[config.mk]
export PLATFORM = ihp-sg13g2
export DESIGN_NAME = llc_set_table
export DESIGN_NICKNAME = d
export VERILOG_FILES = /design/src/rtl/llc_set_table.sv
export SDC_FILE = /design/constraint.sdc
export NUM_CORES = 1
export LEC_CHECK = 0
export BUFFER_PORTS_ARGS = -buffer_cell sg13g2_buf_2
export CORE_ASPECT_RATIO = 1.1
export CORE_MARGIN = 17
export CORE_UTILIZATION = 34
export CTS_CLUSTER_DIAMETER = 100
export DETAILED_ROUTE_END_ITERATION = 10
export SLEW_MARGIN = 10
export SYNTH_ARGS = -nofsm -noshare
export SYNTH_HDL_FRONTEND = slang
export SYNTH_SLANG_ARGS = --single-unit
export TNS_END_PERCENT = 30
[constraint.sdc]
create_clock -name clk -period 1.8 [get_ports clk]
set_clock_uncertainty 0.1 [all_clocks]
set_input_delay 0.18 -clock clk [delete_from_list [all_inputs] [get_ports clk]]
set_output_delay 0.18 -clock clk [all_outputs]
set_load 0.01 [all_outputs]
[src/rtl/llc_set_table.sv]
// Table of LLC sets in flight between the process and update stages.
// Allocation and lookup see registered state only; removal frees on the next edge.
`ifndef LLC_SET_BITS
`define LLC_SET_BITS 8
`endif

module llc_set_table #(
    parameter int unsigned NUM_ENTRIES = 8,
    parameter int unsigned PTR_BITS    = 3,
    parameter int unsigned SET_BITS    = `LLC_SET_BITS
) (
    input  logic                clk,
    input  logic                rst,
    input  logic                alloc_valid,
    input  logic [SET_BITS-1:0] alloc_set,
    output logic                alloc_ready,
    output logic [PTR_BITS-1:0] alloc_ptr,
    input  logic [SET_BITS-1:0] lookup_set,
    output logic                lookup_hit,
    output logic [PTR_BITS-1:0] lookup_ptr,
    input  logic                remove_set_from_table,
    input  logic [PTR_BITS-1:0] table_pointer_to_remove,
    output logic [PTR_BITS:0]   occupancy,
    output logic                full,
    output logic                empty,
    output logic                remove_err
);

    localparam logic [PTR_BITS:0] FULL_COUNT = (PTR_BITS+1)'(NUM_ENTRIES);

    logic [NUM_ENTRIES-1:0] valid_q;
    logic [SET_BITS-1:0]    set_q [NUM_ENTRIES];
    logic [PTR_BITS:0]      occ_q;
    logic                   err_q;

    logic alloc_found;
    logic alloc_fire;
    logic remove_ok;

    assign occupancy   = occ_q;
    assign full        = (occ_q == FULL_COUNT);
    assign empty       = (occ_q == '0);
    assign alloc_ready = !full;
    assign remove_err  = err_q;
    assign alloc_fire  = alloc_valid && alloc_ready;
    assign remove_ok   = remove_set_from_table && valid_q[table_pointer_to_remove];

    // Lowest free index; only meaningful while not full.
    always_comb begin
        alloc_ptr   = '0;
        alloc_found = 1'b0;
        for (int unsigned i = 0; i < NUM_ENTRIES; i++) begin
            if (!alloc_found && !valid_q[i]) begin
                alloc_ptr   = PTR_BITS'(i);
                alloc_found = 1'b1;
            end
        end
    end

    // Entries being removed this cycle still hit, which keeps dispatch conservative.
    always_comb begin
        lookup_ptr = '0;
        lookup_hit = 1'b0;
        for (int unsigned i = 0; i < NUM_ENTRIES; i++) begin
            if (!lookup_hit && valid_q[i] && (set_q[i] == lookup_set)) begin
                lookup_ptr = PTR_BITS'(i);
                lookup_hit = 1'b1;
            end
        end
    end

    always_ff @(posedge clk) begin
        if (rst) begin
            valid_q <= '0;
            occ_q   <= '0;
            err_q   <= 1'b0;
        end else begin
            err_q <= remove_set_from_table && !valid_q[table_pointer_to_remove];
            // Alloc targets an invalid entry and a valid remove a valid one, so they never collide.
            if (alloc_fire) begin
                valid_q[alloc_ptr] <= 1'b1;
            end
            if (remove_ok) begin
                valid_q[table_pointer_to_remove] <= 1'b0;
            end
            if (alloc_fire && !remove_ok) begin
                occ_q <= occ_q + 1'b1;
            end else if (!alloc_fire && remove_ok) begin
                occ_q <= occ_q - 1'b1;
            end
        end
    end

    // Set field is don't-care while invalid, so it needs no reset.
    always_ff @(posedge clk) begin
        if (!rst && alloc_fire) begin
            set_q[alloc_ptr] <= alloc_set;
        end
    end

endmodule

==> results of run 1 <==
## logic make-up after synthesis
family | count (synthesis)
compound gates | 25
mux | 71
buf+inv | 43
simple gates | 86
other cells | 1
flops | 77
xor+xnor | 68
## how the worst max path moves through the flow
stage,from,end,cells past startpoint
final,set_q[2][4],lookup_ptr[0],7
after global routing,set_q[0][2],lookup_ptr[0],8
after CTS,set_q[3][0],lookup_ptr[0],7
after detailed placement,lookup_set[0],lookup_ptr[0],9
after global placement,lookup_set[0],lookup_ptr[0],9
after floorplan,lookup_set[2],lookup_ptr[0],7
## through the flow
stage,std cells,cell area [um2],setup TNS [ns],hold WS [ns]
after floorplan,447,8401,0,0.1738
after global placement,467,8272,0,0.2162
after detailed placement,467,8272,0,0.2177
after CTS,488,9087,0,0.02221
after global routing,491,9175,-0.001665,0.03325
final,491,9175,0,0.05150
## cells in the final DEF, fill, tap and decap left out
master	synthesis	layout
buf_1	3	10
a21o_1	2	2
or3_1	3	3
mux4_1	1	1
nor2_2	1	1
nand2_1	6	6
inv_1	11	14
and2_1	7	7
nor2b_1	7	7
nor3_1	6	5
nor4_2	1	9
nand3_1	9	9
nand2b_1	2	2
a21oi_2	1	1
a22oi_1	1	1
nand4_1	7	7
or2_1	3	3
and2_2	1	1
dlygate4sd3_1	0	1
dfrbpq_1	77	77
and4_2	0	1
and4_1	3	2
mux2_1	69	69
nand2b_2	1	1
buf_8	14	1
nor2_1	13	13
xnor2_1	42	42
nor4_1	12	4
buf_4	12	1
buf_2	2	44
xor2_1	26	26
a221oi_1	5	5
and3_1	1	1
mux2_2	1	1
a21oi_1	9	9
nor3_2	3	4
tiehi	1	77
o21ai_1	7	7
buf_16	1	16
## state kept, by name, summed over array words and instances, names as in the netlist
signal,flops
occupancy,4
remove_err,1
set_q,64
valid_q,8
## worst register-to-register path, stage delays in order, from the launching register on
cell and delay (ns):
dfrbpq_1 0.24, nor3_2 0.08, a21o_1 0.15, nor2_2 0.06, nand4_1 0.59, mux2_1 0.26
## where the power goes
group	internal, mW	switching [mW]
sequential	2.53	0.0727
combinational	0.209	0.192
clock	1.33	0.562
## cell type report
| class | instances | area (um2) |
|---|---|---|
| fillers | 1348 | 13220 |
| flip-flops and latches | 77 | 3772 |
| multi-input cells | 250 | 3516 |
| clock buffers | 17 | 749.3 |
| tie cells | 77 | 558.8 |
| repair buffers | 56 | 502.6 |
| inverters | 11 | 59.88 |
| clock inverters | 3 | 16.33 |
## routing by layer
layer,up-vias,part of all wire
Metal3,33,0.44
Metal4,0,0.021
Metal5,-,0
Metal1,1491,-
Metal2,1310,0.54
## what timing repair did
| action | in CTS | in global routing |
|---|---|---|
| setup buffers | 0 | 3 |
| cloned | 0 | 0 |
| pin swaps | 0 | 5 |
| endpoints found under the hold margin | 1 | 0 |
| gates resized for setup | 3 | 8 |
| endpoints found under the setup margin | 1 | 2 |
| hold buffers | 1 | 0 |
==> impl_results.rst, run 1 <==
.. list-table::
   :header-rows: 1

   * - Metric
     - Value
   * - Capture endpoint of the worst hold path
     - set_q[1][5]
   * - Clock tree from TritonCTS
     - built
   * - Number of I/O pins
     - 38
   * - Vias per Instance
     - about 5.8
   * - Peak supply drop
     - roughly 0.0041 V
   * - Area Growth Syn to Fin
     - 16.90%
   * - Most used flip-flop cell after synthesis
     - dfrbpq_1
   * - Cell with the largest stage delay on the worst path
     - nor4_2
   * - Post-synthesis instance total
     - around 370
   * - Critical Path Source Type
     - register
   * - Count of antenna diodes in the layout
     - 0
   * - Metal2 demand-to-capacity share in global routing
     - 0.1406
   * - First drt pass iteration count
     - 4
   * - Routed Wire Length
     - around 14000 um
   * - Max Slew Vio Count
     - 0
   * - Dominant combinational cell family by area after synthesis
     - multiplexers
   * - Cell types with the largest area share after synthesis
     - dfrbpq_1, mux2_1, xnor2_1
   * - Required time worst endpoint
     - approximately 1.5 ns
   * - Pre-CTS worst setup slack
     - roughly 0.026 ns
   * - Slack of the worst reg-to-reg path
     - 0.20 ns
   * - Outcome
     - finished, violations left
   * - Total vias in the final route
     - around 2800
   * - Total power of the final layout
     - between 4 and 5 mW
   * - Detailed-route DRC error count
     - 0
   * - Pin count of the biggest net entering global routing
     - 17
   * - Total clock sinks
     - 77
   * - Static leakage
     - slightly below 900 nW
   * - Reg-to-reg endpoint
     - set_q[3][3]
   * - Synth Cell Area
     - slightly below 8000 um2
   * - Last weighted congestion value of the routability-driven placer
     - between 0.4 and 0.5
   * - Worst Hold Launch
     - alloc_set[5]
   * - Synthesized-area fraction occupied by xor and xnor cells
     - 0.1258
   * - Max-cap violations
     - 0
   * - Die H
     - between 150 and 200 um
   * - Highest Clock Rate
     - 580.4 MHz
   * - Via count of the first global-routing pass
     - 3070
   * - Metal2 layer wirelength in the final routing
     - between 7000 and 8000 um
   * - Hold Crit Depth
     - 2
   * - Worst-Margin Slew
     - slightly above 0.7 ns
   * - Arrival @ worst endpoint
     - ~1.4 ns
   * - Clock Tree Buf Depth
     - 2
   * - Slew Limit Headroom
     - 0.7179
   * - Root cell of the clock tree
     - buf_8
   * - Number of buffers added by the clock tree synthesis step
     - 17
   * - Yosys warns
     - 1
   * - Part of the cycle the worst path needs
     - 0.9572
   * - Pins over their fanout limit
     - 1
   * - Class of the worst hold path
     - input port to register
   * - Count of H-tree levels built during CTS
     - 4
   * - Top Family by Delay on Critical Path
     - simple AND/OR/NAND/NOR gates
   * - Number of register bits inferred by synthesis
     - between 70 and 80
   * - Layout cell share with drive strength beyond 1
     - 0.1650
   * - Total global-route track usage
     - 0.05719
   * - Clock latency on the worst-skew pair
     - 0.29 ns
   * - Site Rows
     - 41
   * - Cell count of the worst reg-to-reg path
     - 5
   * - Crit Path Max Fanout
     - 3
   * - Compound-gate portion of the synthesized area
     - 0.03421
   * - Kind of critical path
     - register to output port
   * - Synth area leader
     - dfrbpq_1
   * - Number of well taps
     - 0
   * - Distinct cell type count of the synthesized netlist
     - 37
   * - CP Cell Sequence
     - xnor2_1 -> nand3_1 -> nor4_2 -> nor2b_1 -> nor2_1 -> a21o_1 -> buf_2
   * - Number of buffers inserted by port buffering
     - 37
   * - Critical Path Max Stage Delay
     - around 0.24 ns
   * - Failing checks
     - fanout limit
   * - Global route hottest layer
     - Metal2
   * - Worst Setup End Kind
     - output port
   * - Nets@finish
     - ~510
   * - Global-route wire length before repair
     - roughly 22000 um
   * - Fraction of Metal4 tracks used by global routing
     - 0.002335
   * - Portion of the post-synthesis area used by sequential elements
     - 0.4806
   * - Violation count after the first detailed-routing iteration
     - roughly 110
   * - HPWL after DPL
     - ~11000 um
   * - Mapped Avg Cell Area
     - ~21 um2
   * - Final ANT Viol Nets
     - 0
   * - Min cycle time layout
     - between 1.5 and 2 ns
   * - Register clock-pin slew on the reported worst setup and hold paths
     - about 0.030 ns
   * - Metal3 wire length
     - between 6000 and 7000 um
   * - Core ar.
     - about 22000 um2
   * - Areal power density over the cells
     - 533.8 nW/um2
   * - Final hold violation count
     - 0
   * - Simple-gate share of the synthesized area
     - 0.1089
   * - Post-Route Utilization
     - 0.4098
   * - Top cell types by occurrence after synthesis
     - dfrbpq_1, mux2_1, xnor2_1
   * - Reg-to-reg critical path startpoint
     - occupancy[1]
   * - Horiz. Die Dim
     - 178.9 um
   * - Initial standard-cell utilization of the core
     - 0.3505
   * - Final setup fails
     - 0
   * - Post-synthesis mux area share
     - 0.1669
   * - Detail-routed net length per standard cell
     - 28.56 um
   * - Worst path buffer plus inverter count
     - 1
   * - Die Footprint
     - 34590 um2
   * - Leading cell type by number of instances after synthesis
     - dfrbpq_1
   * - Worst Slack Setup Final
     - a little under 0.08 ns
   * - Overall overflow remaining after global route
     - 0
   * - Antenna violations before repair
     - 0
   * - Metal4 wire len
     - 290 um
   * - Metal3 Use GR
     - 0.09125
   * - Area fraction of the dominant cell type after synthesis
     - 0.4806
Power figures use the tool's default switching activity.
==> run 2, diff against run 1 <==
Settings changed: MAX_ROUTING_LAYER set to Metal4.
==> run 2 against run 1 <==
The run still ends with fanout limit unresolved. Cell count did not move. Clock power about the same. Utilization stayed put. Count of clock-buffer cells in the layout unchanged. Maximum frequency increased by 0.56%. Routed wire length up 0.41%. Setup slack gained 0.0097 ns. Cell area stayed put. Largest cell class unchanged. Highest routed layer unchanged.
==> impl_results.rst, run 2 (synthesis results as in run 1) <==
.. list-table::
   :header-rows: 1

   * - Metric
     - Value
   * - Outcome
     - finished, violations left
   * - Failing checks
     - fanout limit
   * - Post-Route Utilization
     - 0.4098 (unchanged)
   * - Placed Instance Area
     - 8272 um2 (unchanged)
   * - Static leakage
     - 881.4 nW (unchanged)
   * - Final setup fails
     - 0 (unchanged)
   * - Count of antenna diodes in the layout
     - 0 (unchanged)
   * - Worst-Margin Slew
     - 0.7193 ns (+0.01192 ns)
   * - Horiz. Die Dim
     - 178.9 um (unchanged)
   * - Total clock sinks
     - 77 (unchanged)
   * - Register clock-pin slew on the reported worst setup and hold paths
     - 0.03 ns (about the same)
   * - Initial standard-cell utilization of the core
     - 0.3505 (unchanged)
   * - Detailed-route DRC error count
     - 0 (unchanged)
   * - Max Slew Vio Count
     - 0 (unchanged)
   * - Flip-flop count of the largest register, all copies and words added
     - 64 (unchanged)
   * - Core ar.
     - 22390 um2 (unchanged)
   * - Final total negative setup slack
     - 0 ns (unchanged)
   * - Peak supply drop
     - 0.004082 V (about the same)
   * - Layout cell share with drive strength beyond 1
     - 0.1650 (unchanged)
   * - Clock Tree Buf Depth
     - 2 (unchanged)
   * - CP Cell Sequence
     - xnor2_1 -> nand4_1 -> nor4_2 -> buf_2 -> nor4_2 -> and2_1 -> a21o_1 -> buf_2
   * - Site Rows
     - 41 (unchanged)
   * - Final cell area excluding filler cells
     - 9175 um2 (unchanged)
   * - Pre-CTS worst setup slack
     - 0.02627 ns (unchanged)
   * - Required time worst endpoint
     - 1.52 ns (about the same)
   * - Slew Limit Headroom
     - 0.7131 (-0.004753)
   * - Last weighted congestion value of the routability-driven placer
     - 0.6021 (+24%)
   * - Filler cells
     - 1348 (unchanged)
   * - Total vias in the final route
     - 2873 (+1.4%)
   * - Worst path buffer plus inverter count
     - 2 (+1)
   * - Worst Slack Setup Final
     - 0.08666 ns (+0.009663 ns)
   * - Area Growth Syn to Fin
     - 16.90% (unchanged)
   * - Violation count after the first detailed-routing iteration
     - 107 (unchanged)
   * - Total area of multi-input combinational cells
     - 3516 um2 (unchanged)
   * - Die Footprint
     - 34590 um2 (unchanged)
   * - Kind of critical path
     - register to output port
   * - Pins over their fanout limit
     - 1 (unchanged)
   * - Pin count of the biggest net entering global routing
     - 17 (unchanged)
   * - Overall overflow remaining after global route
     - 0 (unchanged)
   * - Max-cap violations
     - 0 (unchanged)
   * - Most frequent cells in the layout
     - dfrbpq_1, tiehi, mux2_1
   * - Biggest register
     - set_q
   * - Area of all sequential standard cells
     - 3772 um2 (unchanged)
   * - Critical Path Source Type
     - register
   * - First drt pass iteration count
     - 4 (unchanged)
   * - Arrival @ worst endpoint
     - 1.43 ns (about the same)
   * - Min cycle time layout
     - 1.713 ns (-0.009663 ns)
   * - Total global-route track usage
     - 0.07929 (+0.02210)
   * - Crit Path Max Fanout
     - 3 (unchanged)
   * - Part of the cycle the worst path needs
     - 0.9519 (-0.005368)
   * - Clock tree from TritonCTS
     - built
   * - Highest Clock Rate
     - 583.7 MHz (+0.56%)
   * - Root cell of the clock tree
     - buf_8
   * - Routed Wire Length
     - 14080 um (+0.41%)
   * - Cell with the largest stage delay on the worst path
     - nand4_1
   * - Critical Path Max Stage Delay
     - 0.22 ns (-0.02 ns)
   * - Number of buffers added by the clock tree synthesis step
     - 17 (unchanged)
   * - Number of I/O pins
     - 38 (unchanged)
   * - Nets@finish
     - 513 (unchanged)
   * - Count of H-tree levels built during CTS
     - 4 (unchanged)
   * - Die H
     - 193.4 um (unchanged)
   * - Top Family by Delay on Critical Path
     - simple AND/OR/NAND/NOR gates
   * - Global-route wire length before repair
     - 21690 um (+0.20%)
   * - Number of buffers inserted by port buffering
     - 37 (unchanged)
   * - Class of the worst hold path
     - input port to register
   * - Worst Setup End Kind
     - output port
   * - Via count of the first global-routing pass
     - 3096 (+0.85%)
   * - Detail-routed net length per standard cell
     - 28.68 um (+0.41%)
   * - Final hold violation count
     - 0 (unchanged)
   * - Vias per Instance
     - 5.851 (+1.4%)
   * - Slack of the worst reg-to-reg path
     - 0.18 ns (-0.02 ns)
   * - Total power of the final layout
     - 4.901 mW (about the same)
   * - Number of well taps
     - 0 (unchanged)
   * - Areal power density over the cells
     - 534.2 nW/um2 (about the same)
   * - Clock latency on the worst-skew pair
     - 0.29 ns (about the same)
   * - Antenna violations before repair
     - 0 (unchanged)
   * - HPWL after DPL
     - 10510 um (unchanged)
   * - Final ANT Viol Nets
     - 0 (unchanged)
[run 2: final timing paths]
| check | startpoint | endpoint | cells after the start |
|---|---|---|---|
| max | set_q[0][2] | lookup_ptr[0] | 8 |
| min | alloc_set[5] | set_q[1][5] | 2 |
| max reg2reg | occupancy[1] | set_q[3][0] | 5 |
| min reg2reg | set_q[6][7] | set_q[6][7] | 1 |
[run 2: report_power, final]
part	switching (mW)	internal (mW)	total, mW
logic	0.191	0.209	0.400
registers	0.0725	2.53	2.60
clock network	0.567	1.33	1.90
[run 2: metrics by stage]
stage	hold WS, ns	std cells
after floorplan	0.1738	447
after global placement	0.2162	467
after detailed placement	0.2177	467
after CTS	0.02221	488
after global routing	0.03019	491
final	0.04831	491
[run 2: cell type report]
| class | count | share of cell area |
|---|---|---|
| flip-flops and latches | 77 | 0.4111 |
| multi-input cells | 250 | 0.3832 |
| inverters | 11 | 0.006526 |
| repair buffers | 56 | 0.05478 |
| clock buffers | 17 | 0.08167 |
| tie cells | 77 | 0.06091 |
| clock inverters | 3 | 0.001780 |
[run 2: repair_timing]
action                                  CTS  global route
setup buffers                             0             3
resized for setup                         3             8
pin swaps                                 0             4
endpoints found under the setup margin    1             2
endpoints found under the hold margin     1             0
hold buffers                              1             0
[run 2: per-layer routing]
| metal | share of wire | wire length (um) | track usage |
|---|---|---|---|
| Metal2 | 0.55 | 7683 | 0.1411 |
| Metal3 | 0.44 | 6130 | 0.09115 |
| Metal4 | 0.019 | 267 | 0.002335 |
| Metal5 | 0 | 0 | - |
==> run 3, diff against run 2 <==
Settings changed: CORE_MARGIN 17 to unset.
==> run 3 against run 2 <==
The flow still finishes with violations (fanout limit). Critical path depth down 1. Cell area down 0.89%. Clock power about the same. Worst hold slack worse by 0.0052 ns. Critical path type unchanged. Critical endpoint unchanged. Highest routed layer unchanged.
==> impl_results.rst, run 3 (synthesis results as in run 1) <==
.. list-table::
   :header-rows: 1

   * - Metric
     - Value
   * - Critical Path Max Stage Delay
     - 0.22 ns (about the same)
   * - Worst Setup End Kind
     - output port
   * - Outcome
     - finished, violations left
   * - RSZ-0062 raised after global routing
     - yes
   * - CP Cell Sequence
     - xnor2_1 -> nand3_1 -> nor4_2 -> nor2b_1 -> or3_1 -> a21o_1 -> buf_2
   * - Areal power density over the cells
     - 538.2 nW/um2 (+0.76%)
   * - Final instance count without filler cells
     - 486 (-1.0%)
   * - Number of I/O pins
     - 38 (unchanged)
   * - Overall overflow remaining after global route
     - 0 (unchanged)
   * - Internal Dissipation
     - 4.067 mW (about the same)
   * - Number of well taps
     - 0 (unchanged)
   * - Layout cell share with drive strength beyond 1
     - 0.1481 (-0.01682)
   * - Arrival @ worst endpoint
     - 1.47 ns (+0.04 ns)
   * - Placed Instance Area
     - 8241 um2 (-0.37%)
   * - Final total negative setup slack
     - 0 ns (unchanged)
   * - Register clock-pin slew on the reported worst setup and hold paths
     - 0.03 ns (about the same)
   * - Biggest register
     - set_q
   * - Crit Path Max Fanout
     - 4 (+1)
   * - Metal2 demand-to-capacity share in global routing
     - 0.1342 (-0.006967)
   * - Total power of the final layout
     - 4.895 mW (-0.14%)
   * - Kind of critical path
     - register to output port
   * - Final cell area excluding filler cells
     - 9094 um2 (-0.89%)
   * - Number of buffers added by the clock tree synthesis step
     - 17 (unchanged)
   * - Count of H-tree levels built during CTS
     - 4 (unchanged)
   * - Core ar.
     - 22390 um2 (unchanged)
   * - Combinational Power Share
     - 0.081 (about the same)
   * - Reg-to-reg endpoint
     - set_q[3][3]
   * - Switching portion of total power
     - 0.1688 (-0.0007119)
   * - Hold Crit Depth
     - 2 (unchanged)
   * - Area Growth Syn to Fin
     - 15.86%
   * - Detail-routed net length per standard cell
     - 28.90 um (+0.77%)
   * - Site Rows
     - 41 (unchanged)
   * - Clock latency on the worst-skew pair
     - 0.30 ns (about the same)
   * - Metal2 layer wirelength in the final routing
     - 7060 um (-8.1%)
   * - Max Slew Vio Count
     - 0 (unchanged)
   * - Vias per Instance
     - 5.883 (+0.54%)
   * - Nets@finish
     - 508 (-0.97%)
   * - Global-route wire length before repair
     - 21900 um (+1.0%)
   * - First drt pass iteration count
     - 4 (unchanged)
   * - Metal4 wire len
     - 388 um (+45%)
   * - Horiz. Die Dim
     - 179.9 um (+0.56%)
   * - Global route hottest layer
     - Metal2
   * - Cell count of the worst reg-to-reg path
     - 5 (unchanged)
   * - Class of the worst hold path
     - input port to register
   * - Worst path buffer plus inverter count
     - 1 (-1)
   * - Failing checks
     - fanout limit
   * - Total global-route track usage
     - 0.07994 (+0.0006467)
   * - Detailed-route DRC error count
     - 0 (unchanged)
   * - Final ANT Viol Nets
     - 0 (unchanged)
   * - Pin count of the biggest net entering global routing
     - 17 (unchanged)
   * - Number of buffers inserted by port buffering
     - 37 (unchanged)
   * - Last weighted congestion value of the routability-driven placer
     - 0.6608 (+9.7%)
   * - Total clock sinks
     - 77 (unchanged)
   * - Pins over their fanout limit
     - 1 (unchanged)
   * - Die H
     - 194.4 um (+0.52%)
   * - Fraction of Metal4 tracks used by global routing
     - 0.003609 (+0.001274)
   * - Die Footprint
     - 34960 um2 (+1.1%)
   * - Critical Path Source Type
     - register
   * - Clock tree from TritonCTS
     - built
   * - Peak supply drop
     - 0.003512 V (-14%)
   * - Cell total after placement
     - 464 (-0.64%)
   * - Metal3 wire length
     - 6596 um (+7.6%)
   * - Final hold violation count
     - 0 (unchanged)
   * - Max-cap violations
     - 0 (unchanged)
   * - Reg-to-reg critical path startpoint
     - occupancy[2]
   * - Clock group share of total power
     - 0.388 (about the same)
   * - Worst-Margin Slew
     - 0.7025 ns (-0.01674 ns)
   * - Most frequent cells in the layout
     - dfrbpq_1, tiehi, mux2_1
   * - Total vias in the final route
     - 2859 (-0.49%)
   * - Top Family by Delay on Critical Path
     - simple AND/OR/NAND/NOR gates
   * - Static leakage
     - 882.9 nW (+0.17%)
   * - Required time worst endpoint
     - 1.52 ns (about the same)
   * - Cell with the largest stage delay on the worst path
     - nor4_2
   * - Slew Limit Headroom
     - 0.7198 (+0.006677)
   * - Post-CTS Repair Setup Buffers
     - 0 (unchanged)
   * - Via count of the first global-routing pass
     - 3189 (+3.0%)
   * - Post-Route Utilization
     - 0.4061 (-0.003646)
   * - Routed Wire Length
     - 14050 um (-0.26%)
   * - Min cycle time layout
     - 1.749 ns (+0.03551 ns)
   * - Highest Clock Rate
     - 571.8 MHz (-2.0%)
   * - Clock Tree Buf Depth
     - 2 (unchanged)
   * - Initial standard-cell utilization of the core
     - 0.3505 (unchanged)
   * - Capture endpoint of the worst hold path
     - set_q[1][5]
   * - Sequential share of power
     - 0.531 (about the same)
   * - Root cell of the clock tree
     - buf_8
   * - Metal3 Use GR
     - 0.09731 (+0.006157)
   * - Slack of the worst reg-to-reg path
     - 0.21 ns (+0.03 ns)
   * - HPWL after DPL
     - 10700 um (+1.8%)
   * - Sw Pwr
     - 826.3 uW (-0.56%)
   * - Count of antenna diodes in the layout
     - 0 (unchanged)
   * - Antenna violations before repair
     - 0 (unchanged)
   * - Violation count after the first detailed-routing iteration
     - 107 (unchanged)
   * - Final setup fails
     - 0 (unchanged)
   * - Flip-flop count of the largest register, all copies and words added
     - 64 (unchanged)
   * - Worst Hold Launch
     - alloc_set[5]
   * - Part of the cycle the worst path needs
     - 0.9716 (+0.01973)
## run 3: per-stage QoR
| step | setup WS [ns] | hold WS (ns) |
|---|---|---|
| floorplan | 0.5197 | 0.1738 |
| global placement | 0.09343 | 0.2164 |
| detailed placement | 0.04466 | 0.2177 |
| CTS | 0.005245 | 0.02353 |
| global route | -0.06862 | 0.02038 |
| finish | 0.05115 | 0.04310 |
## run 3: worst max path at each step
stage	cells past startpoint	from	slack (ns)	end
2_1_floorplan	7	lookup_set[2]	0.52	lookup_ptr[0]
3_3_place_gp	9	lookup_set[7]	0.09	lookup_ptr[0]
3_5_place_dp	9	lookup_set[7]	0.04	lookup_ptr[0]
4_1_cts	7	set_q[0][6]	0.005	lookup_ptr[0]
5_1_grt	7	set_q[2][2]	-0.07	lookup_ptr[0]
6_report	7	set_q[4][3]	0.05	lookup_ptr[0]
## run 3: layout make-up
cell class	count	area, um2
Fill cell	1361	13300
Sequential cell	77	3772
Multi-Input combinational cell	250	3475
Clock buffer	17	749.3
Tie cell	77	558.8
Timing Repair Buffer	51	462.7
Inverter	11	59.88
Clock inverter	3	16.33
## run 3: layer usage
| layer | vias up | part of all wire |
|---|---|---|
| Metal2 | 1326 | 0.50 |
| Metal3 | 48 | 0.47 |
| Metal1 | 1485 | - |
| Metal4 | 0 | 0.028 |
| Metal5 | - | 0 |
## run 3: power groups by stage
| stage | clock, mW | sequential, mW | combinational, mW |
|---|---|---|---|
| floorplan | 0 | 2.60 | 0.324 |
| global placement | 0 | 2.61 | 0.383 |
| detailed placement | 0 | 2.62 | 0.386 |
| CTS | 1.93 | 2.60 | 0.399 |
| global route | 2.01 | 2.61 | 0.443 |
| finish | 1.90 | 2.60 | 0.399 |
## run 3: what timing repair did
item	CTS	global route
hold buffers	2	0
pin swaps	0	0
cloned	0	0
gates resized for setup	3	2
endpoints found under the hold margin	4	0
endpoints found under the setup margin	1	4
